## src/rtl/sdram_arb_pkg.sv

```systemverilog
// Shared types and defaults for the SDRAM request arbiter.
package sdram_arb_pkg;

    typedef enum logic [2:0] {
        ST_INIT,
        ST_IDLE,
        ST_STROBE,
        ST_WAIT,
        ST_DONE
    } arb_state_e;

    typedef enum logic [1:0] {
        SEL_NONE,
        SEL_A,
        SEL_B,
        SEL_REF
    } client_sel_e;

    localparam int DEF_REFRESH_PERIOD = 390;
    localparam int DEF_STROBE_LEN     = 2;
    localparam int DEF_OP_CYCLES      = 12;

    // Counter width able to hold 0..n-1, never narrower than one bit.
    function automatic int cntWidth(input int n);
        return (n < 2) ? 1 : $clog2(n);
    endfunction

endpackage

```

## src/rtl/sdram_arb_if.sv

```systemverilog
// Client ports plus SDRAM controller command bus seen by the arbiter.
// The master view belongs to the arbiter; the slave view is the
// environment (clients and controller).
interface sdram_arb_if;

    logic        sdReady;
    logic        sdRefresh;
    logic        sdWrite;
    logic        sdRead;
    logic [23:0] sdA;
    logic [15:0] sdD;
    logic [15:0] sdQ;

    logic        aReq;
    logic        aWe;
    logic [23:0] aA;
    logic [15:0] aD;
    logic [15:0] aQ;
    logic        aAck;

    logic        bReq;
    logic [23:0] bA;
    logic [15:0] bQ;
    logic        bAck;

    modport master (
        input  sdReady, sdQ,
        input  aReq, aWe, aA, aD,
        input  bReq, bA,
        output sdRefresh, sdWrite, sdRead, sdA, sdD,
        output aQ, aAck, bQ, bAck
    );

    modport slave (
        output sdReady, sdQ,
        output aReq, aWe, aA, aD,
        output bReq, bA,
        input  sdRefresh, sdWrite, sdRead, sdA, sdD,
        input  aQ, aAck, bQ, bAck
    );

endinterface

```

## src/rtl/sdram_refresh_timer.sv

```systemverilog
// Periodic refresh request generator: a down-counter that raises a sticky
// pending flag at each expiry until the arbiter grants a refresh slot.
module sdram_refresh_timer
    import sdram_arb_pkg::*;
#(
    parameter int REFRESH_PERIOD = DEF_REFRESH_PERIOD
) (
    input  logic clock,
    input  logic reset,
    input  logic enable,
    input  logic clear,
    output logic pending
);

    localparam int CW = cntWidth(REFRESH_PERIOD);
    localparam logic [CW-1:0] RELOAD = CW'(REFRESH_PERIOD - 1);

    logic [CW-1:0] count_q, count_d;
    logic          pending_q, pending_d;

    // Next-state: an expiry in the same cycle as a clear wins, so a fresh request is never lost.
    always_comb begin
        count_d   = count_q;
        pending_d = pending_q;
        if (clear) begin
            pending_d = 1'b0;
        end
        if (enable) begin
            if (count_q == '0) begin
                count_d   = RELOAD;
                pending_d = 1'b1;
            end else begin
                count_d = count_q - 1'b1;
            end
        end
    end

    // State registers.
    always_ff @(posedge clock or negedge reset) begin
        if (!reset) begin
            count_q   <= RELOAD;
            pending_q <= 1'b0;
        end else begin
            count_q   <= count_d;
            pending_q <= pending_d;
        end
    end

    assign pending = pending_q;

endmodule

```

## src/rtl/sdram_arb.sv

```systemverilog
// Arbiter and command sequencer in front of the SDRAM controller: picks
// refresh, CPU (A) or video (B), drives one falling-edge command strobe per
// fixed-length slot and returns read data with a one-cycle ack.
module sdram_arb
    import sdram_arb_pkg::*;
#(
    parameter int REFRESH_PERIOD = DEF_REFRESH_PERIOD,
    parameter int STROBE_LEN     = DEF_STROBE_LEN,
    parameter int OP_CYCLES      = DEF_OP_CYCLES
) (
    input logic         clock,
    input logic         reset,
    sdram_arb_if.master bus
);

    localparam int CNT_W = cntWidth((OP_CYCLES > STROBE_LEN) ? OP_CYCLES : STROBE_LEN);
    localparam logic [CNT_W-1:0] STROBE_LAST = CNT_W'(STROBE_LEN - 1);
    localparam logic [CNT_W-1:0] OP_LAST     = CNT_W'(OP_CYCLES - 1);

    arb_state_e  state_q;
    client_sel_e sel_q;
    client_sel_e winner_d;
    logic [CNT_W-1:0] cnt_q;
    logic        we_q;
    logic        lastB_q;
    logic        sdRefresh_q, sdWrite_q, sdRead_q;
    logic [23:0] sdA_q;
    logic [15:0] sdD_q;
    logic [15:0] aQ_q, bQ_q;
    logic        aAck_q, bAck_q;
    logic        refPending;
    logic        refClear;
    logic        timerEnable;

    assign timerEnable = (state_q != ST_INIT);
    assign refClear    = (state_q == ST_IDLE) && bus.sdReady && (winner_d == SEL_REF);

    sdram_refresh_timer #(
        .REFRESH_PERIOD(REFRESH_PERIOD)
    ) u_refresh_timer (
        .clock  (clock),
        .reset  (reset),
        .enable (timerEnable),
        .clear  (refClear),
        .pending(refPending)
    );

    // Grant decision: refresh first, then whichever client was not served last.
    always_comb begin
        winner_d = SEL_NONE;
        if (refPending) begin
            winner_d = SEL_REF;
        end else if (lastB_q) begin
            if (bus.aReq)      winner_d = SEL_A;
            else if (bus.bReq) winner_d = SEL_B;
        end else begin
            if (bus.bReq)      winner_d = SEL_B;
            else if (bus.aReq) winner_d = SEL_A;
        end
    end

    // Slot sequencer with registered strobes, bus, read data and acks.
    always_ff @(posedge clock or negedge reset) begin
        if (!reset) begin
            state_q     <= ST_INIT;
            sel_q       <= SEL_NONE;
            cnt_q       <= '0;
            we_q        <= 1'b0;
            lastB_q     <= 1'b1;
            sdRefresh_q <= 1'b0;
            sdWrite_q   <= 1'b0;
            sdRead_q    <= 1'b0;
            sdA_q       <= '0;
            sdD_q       <= '0;
            aQ_q        <= '0;
            bQ_q        <= '0;
            aAck_q      <= 1'b0;
            bAck_q      <= 1'b0;
        end else begin
            aAck_q <= 1'b0;
            bAck_q <= 1'b0;
            if (state_q != ST_INIT && !bus.sdReady) begin
                state_q     <= ST_INIT;
                sel_q       <= SEL_NONE;
                cnt_q       <= '0;
                sdRefresh_q <= 1'b0;
                sdWrite_q   <= 1'b0;
                sdRead_q    <= 1'b0;
            end else begin
                case (state_q)
                    ST_INIT: begin
                        if (bus.sdReady) state_q <= ST_IDLE;
                    end
                    ST_IDLE: begin
                        if (winner_d != SEL_NONE) begin
                            sel_q   <= winner_d;
                            cnt_q   <= '0;
                            state_q <= ST_STROBE;
                            case (winner_d)
                                SEL_REF: sdRefresh_q <= 1'b1;
                                SEL_A: begin
                                    sdA_q     <= bus.aA;
                                    sdD_q     <= bus.aD;
                                    we_q      <= bus.aWe;
                                    sdWrite_q <= bus.aWe;
                                    sdRead_q  <= !bus.aWe;
                                end
                                SEL_B: begin
                                    sdA_q    <= bus.bA;
                                    we_q     <= 1'b0;
                                    sdRead_q <= 1'b1;
                                end
                                default: ;
                            endcase
                        end
                    end
                    ST_STROBE: begin
                        if (cnt_q == STROBE_LAST) begin
                            sdRefresh_q <= 1'b0;
                            sdWrite_q   <= 1'b0;
                            sdRead_q    <= 1'b0;
                            cnt_q       <= '0;
                            state_q     <= ST_WAIT;
                        end else begin
                            cnt_q <= cnt_q + 1'b1;
                        end
                    end
                    ST_WAIT: begin
                        if (cnt_q == OP_LAST) begin
                            if (sel_q == SEL_A && !we_q) aQ_q <= bus.sdQ;
                            if (sel_q == SEL_B)          bQ_q <= bus.sdQ;
                            aAck_q  <= (sel_q == SEL_A);
                            bAck_q  <= (sel_q == SEL_B);
                            state_q <= ST_DONE;
                        end else begin
                            cnt_q <= cnt_q + 1'b1;
                        end
                    end
                    ST_DONE: begin
                        if (sel_q == SEL_A) lastB_q <= 1'b0;
                        if (sel_q == SEL_B) lastB_q <= 1'b1;
                        sel_q   <= SEL_NONE;
                        state_q <= ST_IDLE;
                    end
                    default: state_q <= ST_INIT;
                endcase
            end
        end
    end

    assign bus.sdRefresh = sdRefresh_q;
    assign bus.sdWrite   = sdWrite_q;
    assign bus.sdRead    = sdRead_q;
    assign bus.sdA       = sdA_q;
    assign bus.sdD       = sdD_q;
    assign bus.aQ        = aQ_q;
    assign bus.aAck      = aAck_q;
    assign bus.bQ        = bQ_q;
    assign bus.bAck      = bAck_q;

endmodule

```

## src/flat_wrapper.sv

```systemverilog
// flat-port wrapper written by rule: the top's interface ports become plain ports
module sdram_arb_flat import sdram_arb_pkg::*;
#(
    parameter int REFRESH_PERIOD = DEF_REFRESH_PERIOD,
    parameter int STROBE_LEN     = DEF_STROBE_LEN,
    parameter int OP_CYCLES      = DEF_OP_CYCLES
)
  (clock, reset, bus_sdReady, bus_sdQ, bus_aReq, bus_aWe, bus_aA, bus_aD, bus_bReq, bus_bA, bus_sdRefresh, bus_sdWrite, bus_sdRead, bus_sdA, bus_sdD, bus_aQ, bus_aAck, bus_bQ, bus_bAck);
  sdram_arb_if bus_i ();
  input logic clock;
  input logic reset;
  input wire logic [$bits(bus_i.sdReady)-1:0] bus_sdReady;
  input wire logic [$bits(bus_i.sdQ)-1:0] bus_sdQ;
  input wire logic [$bits(bus_i.aReq)-1:0] bus_aReq;
  input wire logic [$bits(bus_i.aWe)-1:0] bus_aWe;
  input wire logic [$bits(bus_i.aA)-1:0] bus_aA;
  input wire logic [$bits(bus_i.aD)-1:0] bus_aD;
  input wire logic [$bits(bus_i.bReq)-1:0] bus_bReq;
  input wire logic [$bits(bus_i.bA)-1:0] bus_bA;
  output wire logic [$bits(bus_i.sdRefresh)-1:0] bus_sdRefresh;
  output wire logic [$bits(bus_i.sdWrite)-1:0] bus_sdWrite;
  output wire logic [$bits(bus_i.sdRead)-1:0] bus_sdRead;
  output wire logic [$bits(bus_i.sdA)-1:0] bus_sdA;
  output wire logic [$bits(bus_i.sdD)-1:0] bus_sdD;
  output wire logic [$bits(bus_i.aQ)-1:0] bus_aQ;
  output wire logic [$bits(bus_i.aAck)-1:0] bus_aAck;
  output wire logic [$bits(bus_i.bQ)-1:0] bus_bQ;
  output wire logic [$bits(bus_i.bAck)-1:0] bus_bAck;
  assign bus_i.sdReady = bus_sdReady;
  assign bus_i.sdQ = bus_sdQ;
  assign bus_i.aReq = bus_aReq;
  assign bus_i.aWe = bus_aWe;
  assign bus_i.aA = bus_aA;
  assign bus_i.aD = bus_aD;
  assign bus_i.bReq = bus_bReq;
  assign bus_i.bA = bus_bA;
  assign bus_sdRefresh = bus_i.sdRefresh;
  assign bus_sdWrite = bus_i.sdWrite;
  assign bus_sdRead = bus_i.sdRead;
  assign bus_sdA = bus_i.sdA;
  assign bus_sdD = bus_i.sdD;
  assign bus_aQ = bus_i.aQ;
  assign bus_aAck = bus_i.aAck;
  assign bus_bQ = bus_i.bQ;
  assign bus_bAck = bus_i.bAck;
  sdram_arb #(.REFRESH_PERIOD(REFRESH_PERIOD), .STROBE_LEN(STROBE_LEN), .OP_CYCLES(OP_CYCLES)) u_core (.clock(clock), .reset(reset), .bus(bus_i));
endmodule
```

## config.mk

```make
export PLATFORM = asap7
export DESIGN_NAME = sdram_arb_flat
export DESIGN_NICKNAME = d
export VERILOG_FILES = /design/src/rtl/sdram_arb_pkg.sv /design/src/rtl/sdram_arb_if.sv /design/src/rtl/sdram_refresh_timer.sv /design/src/rtl/sdram_arb.sv /design/src/flat_wrapper.sv
export SDC_FILE = /design/constraint.sdc
export NUM_CORES = 1
export LEC_CHECK = 0
export BUFFER_PORTS_ARGS = -buffer_cell BUFx2_ASAP7_75t_R
export CAP_MARGIN = 20
export CORE_MARGIN = 1
export CORE_UTILIZATION = 50
export CORNER = BC
export DETAILED_ROUTE_END_ITERATION = 10
export PLACE_DENSITY = 0.82
export SYNTH_ARGS = -nofsm -noshare
export SYNTH_HDL_FRONTEND = slang
export SYNTH_HIERARCHICAL = 1
export SYNTH_MINIMUM_KEEP_SIZE = 0
export SYNTH_SLANG_ARGS = --single-unit
```

## constraint.sdc

```tcl
# times in ps, capacitances in fF
create_clock -name clock -period 230 [get_ports clock]
set_input_delay 0 -clock clock [delete_from_list [all_inputs] [get_ports clock]]
set_output_delay 0 -clock clock [all_outputs]
set_load 3 [all_outputs]
```

==> flow_summary_export.csv, run 1 <==
group,metric,value,unit
outcome,run_status,"finished, violations left",
outcome,violations,"setup timing",
timing,finalWorstSetupSlack,-3.208,ps
worst_setup_path,end_kind,"flip-flop",
drt,first_pass_iters,6,
timing,hold_ws,1.699,ps
placement,place_congestion,0.5834,
drt,drc_errors,0,
global_route,grt_pass1_wl,2812,um
worst_setup_path,worstPathCellList,"BUFx3 > NOR2x2 > AND5x2 > AND3x1 > BUFx10 > NOR2x1 > AO21x1 > BUFx2",
logic_synthesis,syn_inst,514,
floorplan,io_pins,163,
cts,cts_tree,"built",
worst_setup_path,max_stage_delay,56,ps
power_and_ir_drop,p_per_area,21810,nW/um2
logic_synthesis,ys_top_cells_by_area,"DFFASRHQNx1 51%, INVx1 7.1%, NAND2x1 5.7%",
timing,tightest_slew,124.8,ps
floorplan,core_area,142.4,um2
worst_setup_path,crit_type,"reg -> reg",
power_and_ir_drop,leakagePower,63.62,nW
worst_setup_path,reg2reg_setup_slack,-3,ps
cts,cts_max_level,3,
cts,cts_buffers,9,
global_route,overflow,0,
worst_setup_path,crit_fanout,33,
logic_synthesis,synthDistinctLibCells,35,
drt,drtAntennaViolNets,0,
logic_synthesis,netlist_top_cells_count,"118 x INVx1, 98 x DFFASRHQNx1, 47 x NAND2x1, 35 x NOR2x1, 32 x AO21x1",
global_route,track_usage,10.98,%
drt,wl_per_cell,1.820,um
floorplan,dieArea,196.9,um2
logic_synthesis,syn_area,72.39,um2
logic_synthesis,avgSynthCellArea,0.1408,um2
finish,final_layout_size_suffix_gt1_share,53.18,%
timing,fin_crit,233.2,ps
timing,fin_crit_sh,101.4,%
timing,report.final.slew_viol_count,0,
cts,clockBufferDepth,2,
min_path,min_path_type,"in -> async",
global_route,grt_pass1_vias,6194,
logic_synthesis,synth_flop_cell,"DFFASRHQNx1",
cts,clkLatencyLatePin,49,ps
global_route,grt_max_degree,36,
finish,syn2layout_area_growth,55.21,%
worst_setup_path,cp_top_family,"simple AND/OR/NAND/NOR gates",
cts,root_buffer,"BUFx4",
placement,pre_cts_ws,13.56,ps
worst_setup_path,crit_buf_inv,3,
floorplan,start_util,50.83,%
logic_synthesis,ys_warn_count,34,
drt,drt_iter0_markers,163,
finish,antenna_cells,0,
worst_setup_path,arrival,278,ps
finish,design_area,112.4,um2
job,maxCapViolCount,0,
drt,num_vias,6994,
drt,via_per_inst,6.130,
power_and_ir_drop,vdd_drop_max,7.718,mV
worst_setup_path,start_kind,"flip-flop",
timing,finalHoldViolCount,0,
timing,fin_worst_skew,3.333,ps
timing,slew_headroom,61.01,%
logic_synthesis,synth_top_area_share,51.32,%
placement,place_hpwl,1167,um
floorplan,dieWidth,14.03,um
worst_setup_path,required,275,ps
floorplan,die_h,14.03,um
timing,setup_viol,5,
drt,drt-total-wl,2077,um
floorplan,rows,44,
placement,postPlaceCellArea,90.19,um2
finish,layout.nets,1136,
timing,fmax,4288,MHz
cts,cts_sinks,98,
cts,clk_pin_slew,20,ps
worst_setup_path,cp_slowest_cell,"DFFASRHQNx1",
logic_synthesis,ys_seq_area_share,51.32,%
logic_synthesis,yosysMostFrequentCell,"INVx1",
logic_synthesis,yosys.area.top_type,"DFFASRHQNx1",
placement,numPortBuffers,162,
logic_synthesis,synthArstFlopShare,100.0,%
logic_synthesis,ys_ff_latch,98,
==> cell families after synthesis <==
kind of cell | Yosys count | synth area share, %
DFF | 98 | 51.32
and+or+nand+nor | 128 | 16.84
xor gates and xnor gates | 6 | 1.349
other | 2 | 0.1208
buffers and inverters | 147 | 10.69
AOI/OAI and AO/OA | 133 | 19.68
==> per-layer routing <==
metal | global-route usage, % | wire length, um | up-vias
M7 | 0 | 0 | -
M6 | 0 | 0 | 0
M5 | 4.223 | 109 | 0
M4 | 3.354 | 216 | 130
M3 | 24.13 | 1164 | 588
M2 | 21.68 | 587 | 3681
M1 | - | - | 2595
==> repair_timing <==
action,CTS,global route
resized for setup,0,3
hold endpoints to repair,120,46
hold buffers,175,98
setup buffers,0,5
setup endpoints to repair,0,18
==> final timing paths <==
| kind | start | end | cells after the start |
|---|---|---|---|
| setup reg to reg | u_core/state_q[1] | u_core/bus.bQ[7] | 8 |
| min in group clock | bus_aA[18] | u_core/bus.sdA[18] | 6 |
| hold / removal | reset | u_core/bus.sdA[17] | 5 |
| setup / recovery | u_core/state_q[1] | u_core/bus.bQ[7] | 8 |
| hold reg to reg | u_core/u_refresh_timer/pending | u_core/u_refresh_timer/pending | 1 |
| max in group asynchronous | reset | u_core/bus.bQ[14] | 5 |
==> metrics by stage <==
stage | total power [mW] | setup TNS (ps) | utilization (%) | cells
2_1_floorplan | 1.645 | 0 | - | 610
3_5_place_dp | 1.908 | 0 | 63.33 | 849
4_1_cts | 2.377 | 0 | 73.46 | 1038
6_report | 2.451 | -11.55 | 78.89 | 1141
3_3_place_gp | 1.888 | 0 | 63.33 | 849
5_1_grt | 2.516 | -2.148 | 78.89 | 1141
==> placed cells by master (no fill, tap or decap), types with 2 or more instances in the layout <==
| cell type | n |
|---|---|
| AND2x2 | 9 |
| AND4x2 | 4 |
| OA21x2 | 26 |
| NOR2x1 | 35 |
| XNOR2x2 | 5 |
| AO21x1 | 32 |
| OR4x1 | 4 |
| AO21x2 | 10 |
| BUFx10 | 2 |
| OA211x2 | 26 |
| OAI21x1 | 6 |
| AO221x1 | 2 |
| BUFx8 | 2 |
| AO32x1 | 3 |
| INVx1 | 118 |
| AND5x2 | 2 |
| BUFx6f | 3 |
| TIEHIx1 | 98 |
| DFFASRHQNx1 | 98 |
| OR3x1 | 7 |
| NAND3x1 | 2 |
| BUFx3 | 15 |
| BUFx4 | 9 |
| AND5x1 | 4 |
| INVx2 | 2 |
| AND3x1 | 9 |
| BUFx2 | 436 |
| AOI21x1 | 26 |
| NAND2x1 | 47 |
==> worst min-delay path, stage by stage <==
cell and delay [ps]:
BUFx2 10, BUFx2 12, BUFx2 12, BUFx2 18, BUFx6f 21
==> area by class of cell <==
cell class	instances	area, um2
fillers	585	30.06
flip-flops and latches	98	37.15
clock buffers	13	1.575
repair buffers	456	33.99
clock inverters	1	0.1021
well taps	88	2.566
inverters	120	5.278
tie cells	98	4.287
multi-input cells	267	27.41
==> state kept, by name (all words and copies together), names as in the netlist, 2 cells and up <==
signal / cells
u_core/sel_q: 2
u_core/bus.aQ: 16
u_core/bus.bQ: 16
u_core/bus.sdA: 24
u_core/u_refresh_timer/count_q: 9
u_core/state_q: 3
u_core/bus.sdD: 16
u_core/cnt_q: 4
==> power by group <==
part	internal (mW)	switching (mW)
Clock	0.171	0.208
Sequential	0.848	0.182
Combinational	0.534	0.506
Note: power is estimated with default switching activity, not from simulation.
==> run 2: changes to the inputs <==
Settings changed: CORE_UTILIZATION 50 to 48.
Clock period 230 ps to 200 ps, I/O delays scaled along.
==> run 2 against run 1 <==
Against the previous run:
- the flow still finishes with violations (setup timing)
- maximum frequency up 15%
- via count up 0.71%
- flip-flop and latch count unchanged
- largest cell class unchanged
- non-clock buffer count fell by 3
- power up 13%
- clock power increased by 4%
- critical path type unchanged
- global-route usage is 0.16 points higher
- first-iteration DRC count increased by 22%
- final cell count about the same
==> flow_summary_export.csv, run 2 (synthesis results as in run 1) <==
group,metric,value,unit
outcome,run_status,"finished, violations left",
outcome,violations,"setup timing",
power_and_ir_drop,p_per_area,24600,nW/um2
timing,rsz0062_at_grt,"yes",
global_route,grt_max_degree,45,
finish,mostFrequentLayoutCells,"422 x BUFx2, 116 x INVx1, 98 x DFFASRHQNx1, 98 x TIEHIx1, 45 x NAND2x1",
worst_setup_path,required,244,ps
floorplan,die_h,14.28,um
timing,tightest_slew,74.72,ps
timing,finalHoldViolCount,0,
floorplan,core_area,148.3,um2
min_path,min_path_type,"in -> reg",
timing,slew_headroom,76.65,%
cts,cts_tree,"built",
global_route,grt_pass1_vias,6399,
drt,wl_per_cell,1.886,um
placement,numPortBuffers,162,
cts,cts_max_level,3,
floorplan,dieArea,203.9,um2
worst_setup_path,start_kind,"flip-flop",
drt,drt-total-wl,2154,um
cts,clk_pin_slew,20,ps
cts,cts_buffers,9,
timing,fin_worst_skew,3.580,ps
timing,finalWorstSetupSlack,-2.265,ps
finish,instances_no_fill,1142,
cts,clockBufferDepth,2,
drt,drt_iter0_markers,199,
finish,final_util,76.13,%
finish,layout.nets,1134,
placement,place_congestion,0.5672,
cts,cts_sinks,98,
timing,fin_crit,202.3,ps
timing,fmax,4944,MHz
timing,setup_viol,5,
timing,report.final.slew_viol_count,0,
global_route,grt_pass1_wl,2981,um
placement,placedCellCount,865,
floorplan,io_pins,163,
drt,drtAntennaViolNets,0,
floorplan,dieWidth,14.28,um
timing,setup_tns,-6.524,ps
drt,drc_errors,0,
finish,final_layout_size_suffix_gt1_share,53.71,%
global_route,track_usage,11.14,%
finish,syn2layout_area_growth,55.93,%
cts,root_buffer,"BUFx4",
drt,first_pass_iters,4,
worst_setup_path,crit_type,"reg -> reg",
placement,place_hpwl,1228,um
timing,fin_crit_sh,101.1,%
job,maxCapViolCount,0,
finish,final_common_cell,"BUFx2",
timing,hold_ws,1.624,ps
drt,via_per_inst,6.168,
finish,largest_reg_flops,24,
power_and_ir_drop,leakagePower,63.97,nW
drt,num_vias,7044,
floorplan,start_util,48.82,%
global_route,overflow,0,
cts,clkLatencyLatePin,49,ps
finish,fill_cells,600,
worst_setup_path,crit_fanout,33,
floorplan,rows,45,
worst_setup_path,end_kind,"flip-flop",
power_and_ir_drop,total_power,2.776,mW
worst_setup_path,arrival,247,ps
power_and_ir_drop,vdd_drop_max,7.204,mV
finish,antenna_cells,0,
[run 2: path summary, 6_finish.rpt]
kind | cells past startpoint | from | slack (ps) | endpoint
max in group asynchronous | 7 | reset | 120 | u_core/lastB_q
max | 6 | u_core/state_q[2] | -2 | u_core/bus.bQ[0]
min in group asynchronous | 6 | reset | 5 | u_core/bus.sdA[22]
min | 6 | bus_aA[17] | 2 | u_core/bus.sdA[17]
min reg2reg | 1 | u_core/we_q | 40 | u_core/we_q
max reg2reg | 6 | u_core/state_q[2] | -2 | u_core/bus.bQ[0]
[run 2: per-stage QoR]
stage / setup WS (ps) / area, um2
detailed placement: -4.814 / 91.85
global route: -1.547 / 112.9
floorplan: 1.133 / 76.78
global placement: -0.6720 / 91.85
CTS: 1.391 / 106.5
finish: -2.265 / 112.9
[run 2: final cells by class]
cell class              instances  area (um2)  share of cell area [%]
flip-flops and latches         98       37.15                   32.91
repair buffers                453       34.35                   30.43
multi-input cells             268       27.67                   24.52
inverters                     120       5.322                   4.715
tie cells                      98       4.287                   3.797
well taps                      90       2.624                   2.325
clock buffers                  13       1.312                   1.162
clock inverters                 2      0.1604                  0.1421
[run 2: timing repair]
action                                  in CTS  in global routing
gates cloned                                 1                  1
hold endpoints to repair                   179                 41
pin swaps                                    1                  2
setup buffers                                1                  2
resized for setup                            0                  8
endpoints found under the setup margin      36                 27
hold buffers                               178                 79
[run 2: critical path, cell delays in order, from the launching register on]
cell and delay (ps):
DFFASRHQNx1 52, AND2x4 22, AND5x2 32, AND3x1 21, BUFx10 21, NOR2x1 13, AO21x1 18
[run 2: power by group]
part	internal, mW	switching (mW)
Clock	0.155	0.240
Combinational	0.604	0.590
Sequential	0.976	0.212
[run 2: routing by layer]
| metal | track usage (%) | routed length [um] | up-vias |
|---|---|---|---|
| M7 | 0 | 0 | - |
| M5 | 4.922 | 139 | 2 |
| M3 | 23.90 | 1182 | 610 |
| M6 | 0 | 0 | 0 |
| M4 | 2.983 | 216 | 142 |
| M2 | 22.53 | 616 | 3695 |
| M1 | - | - | 2595 |
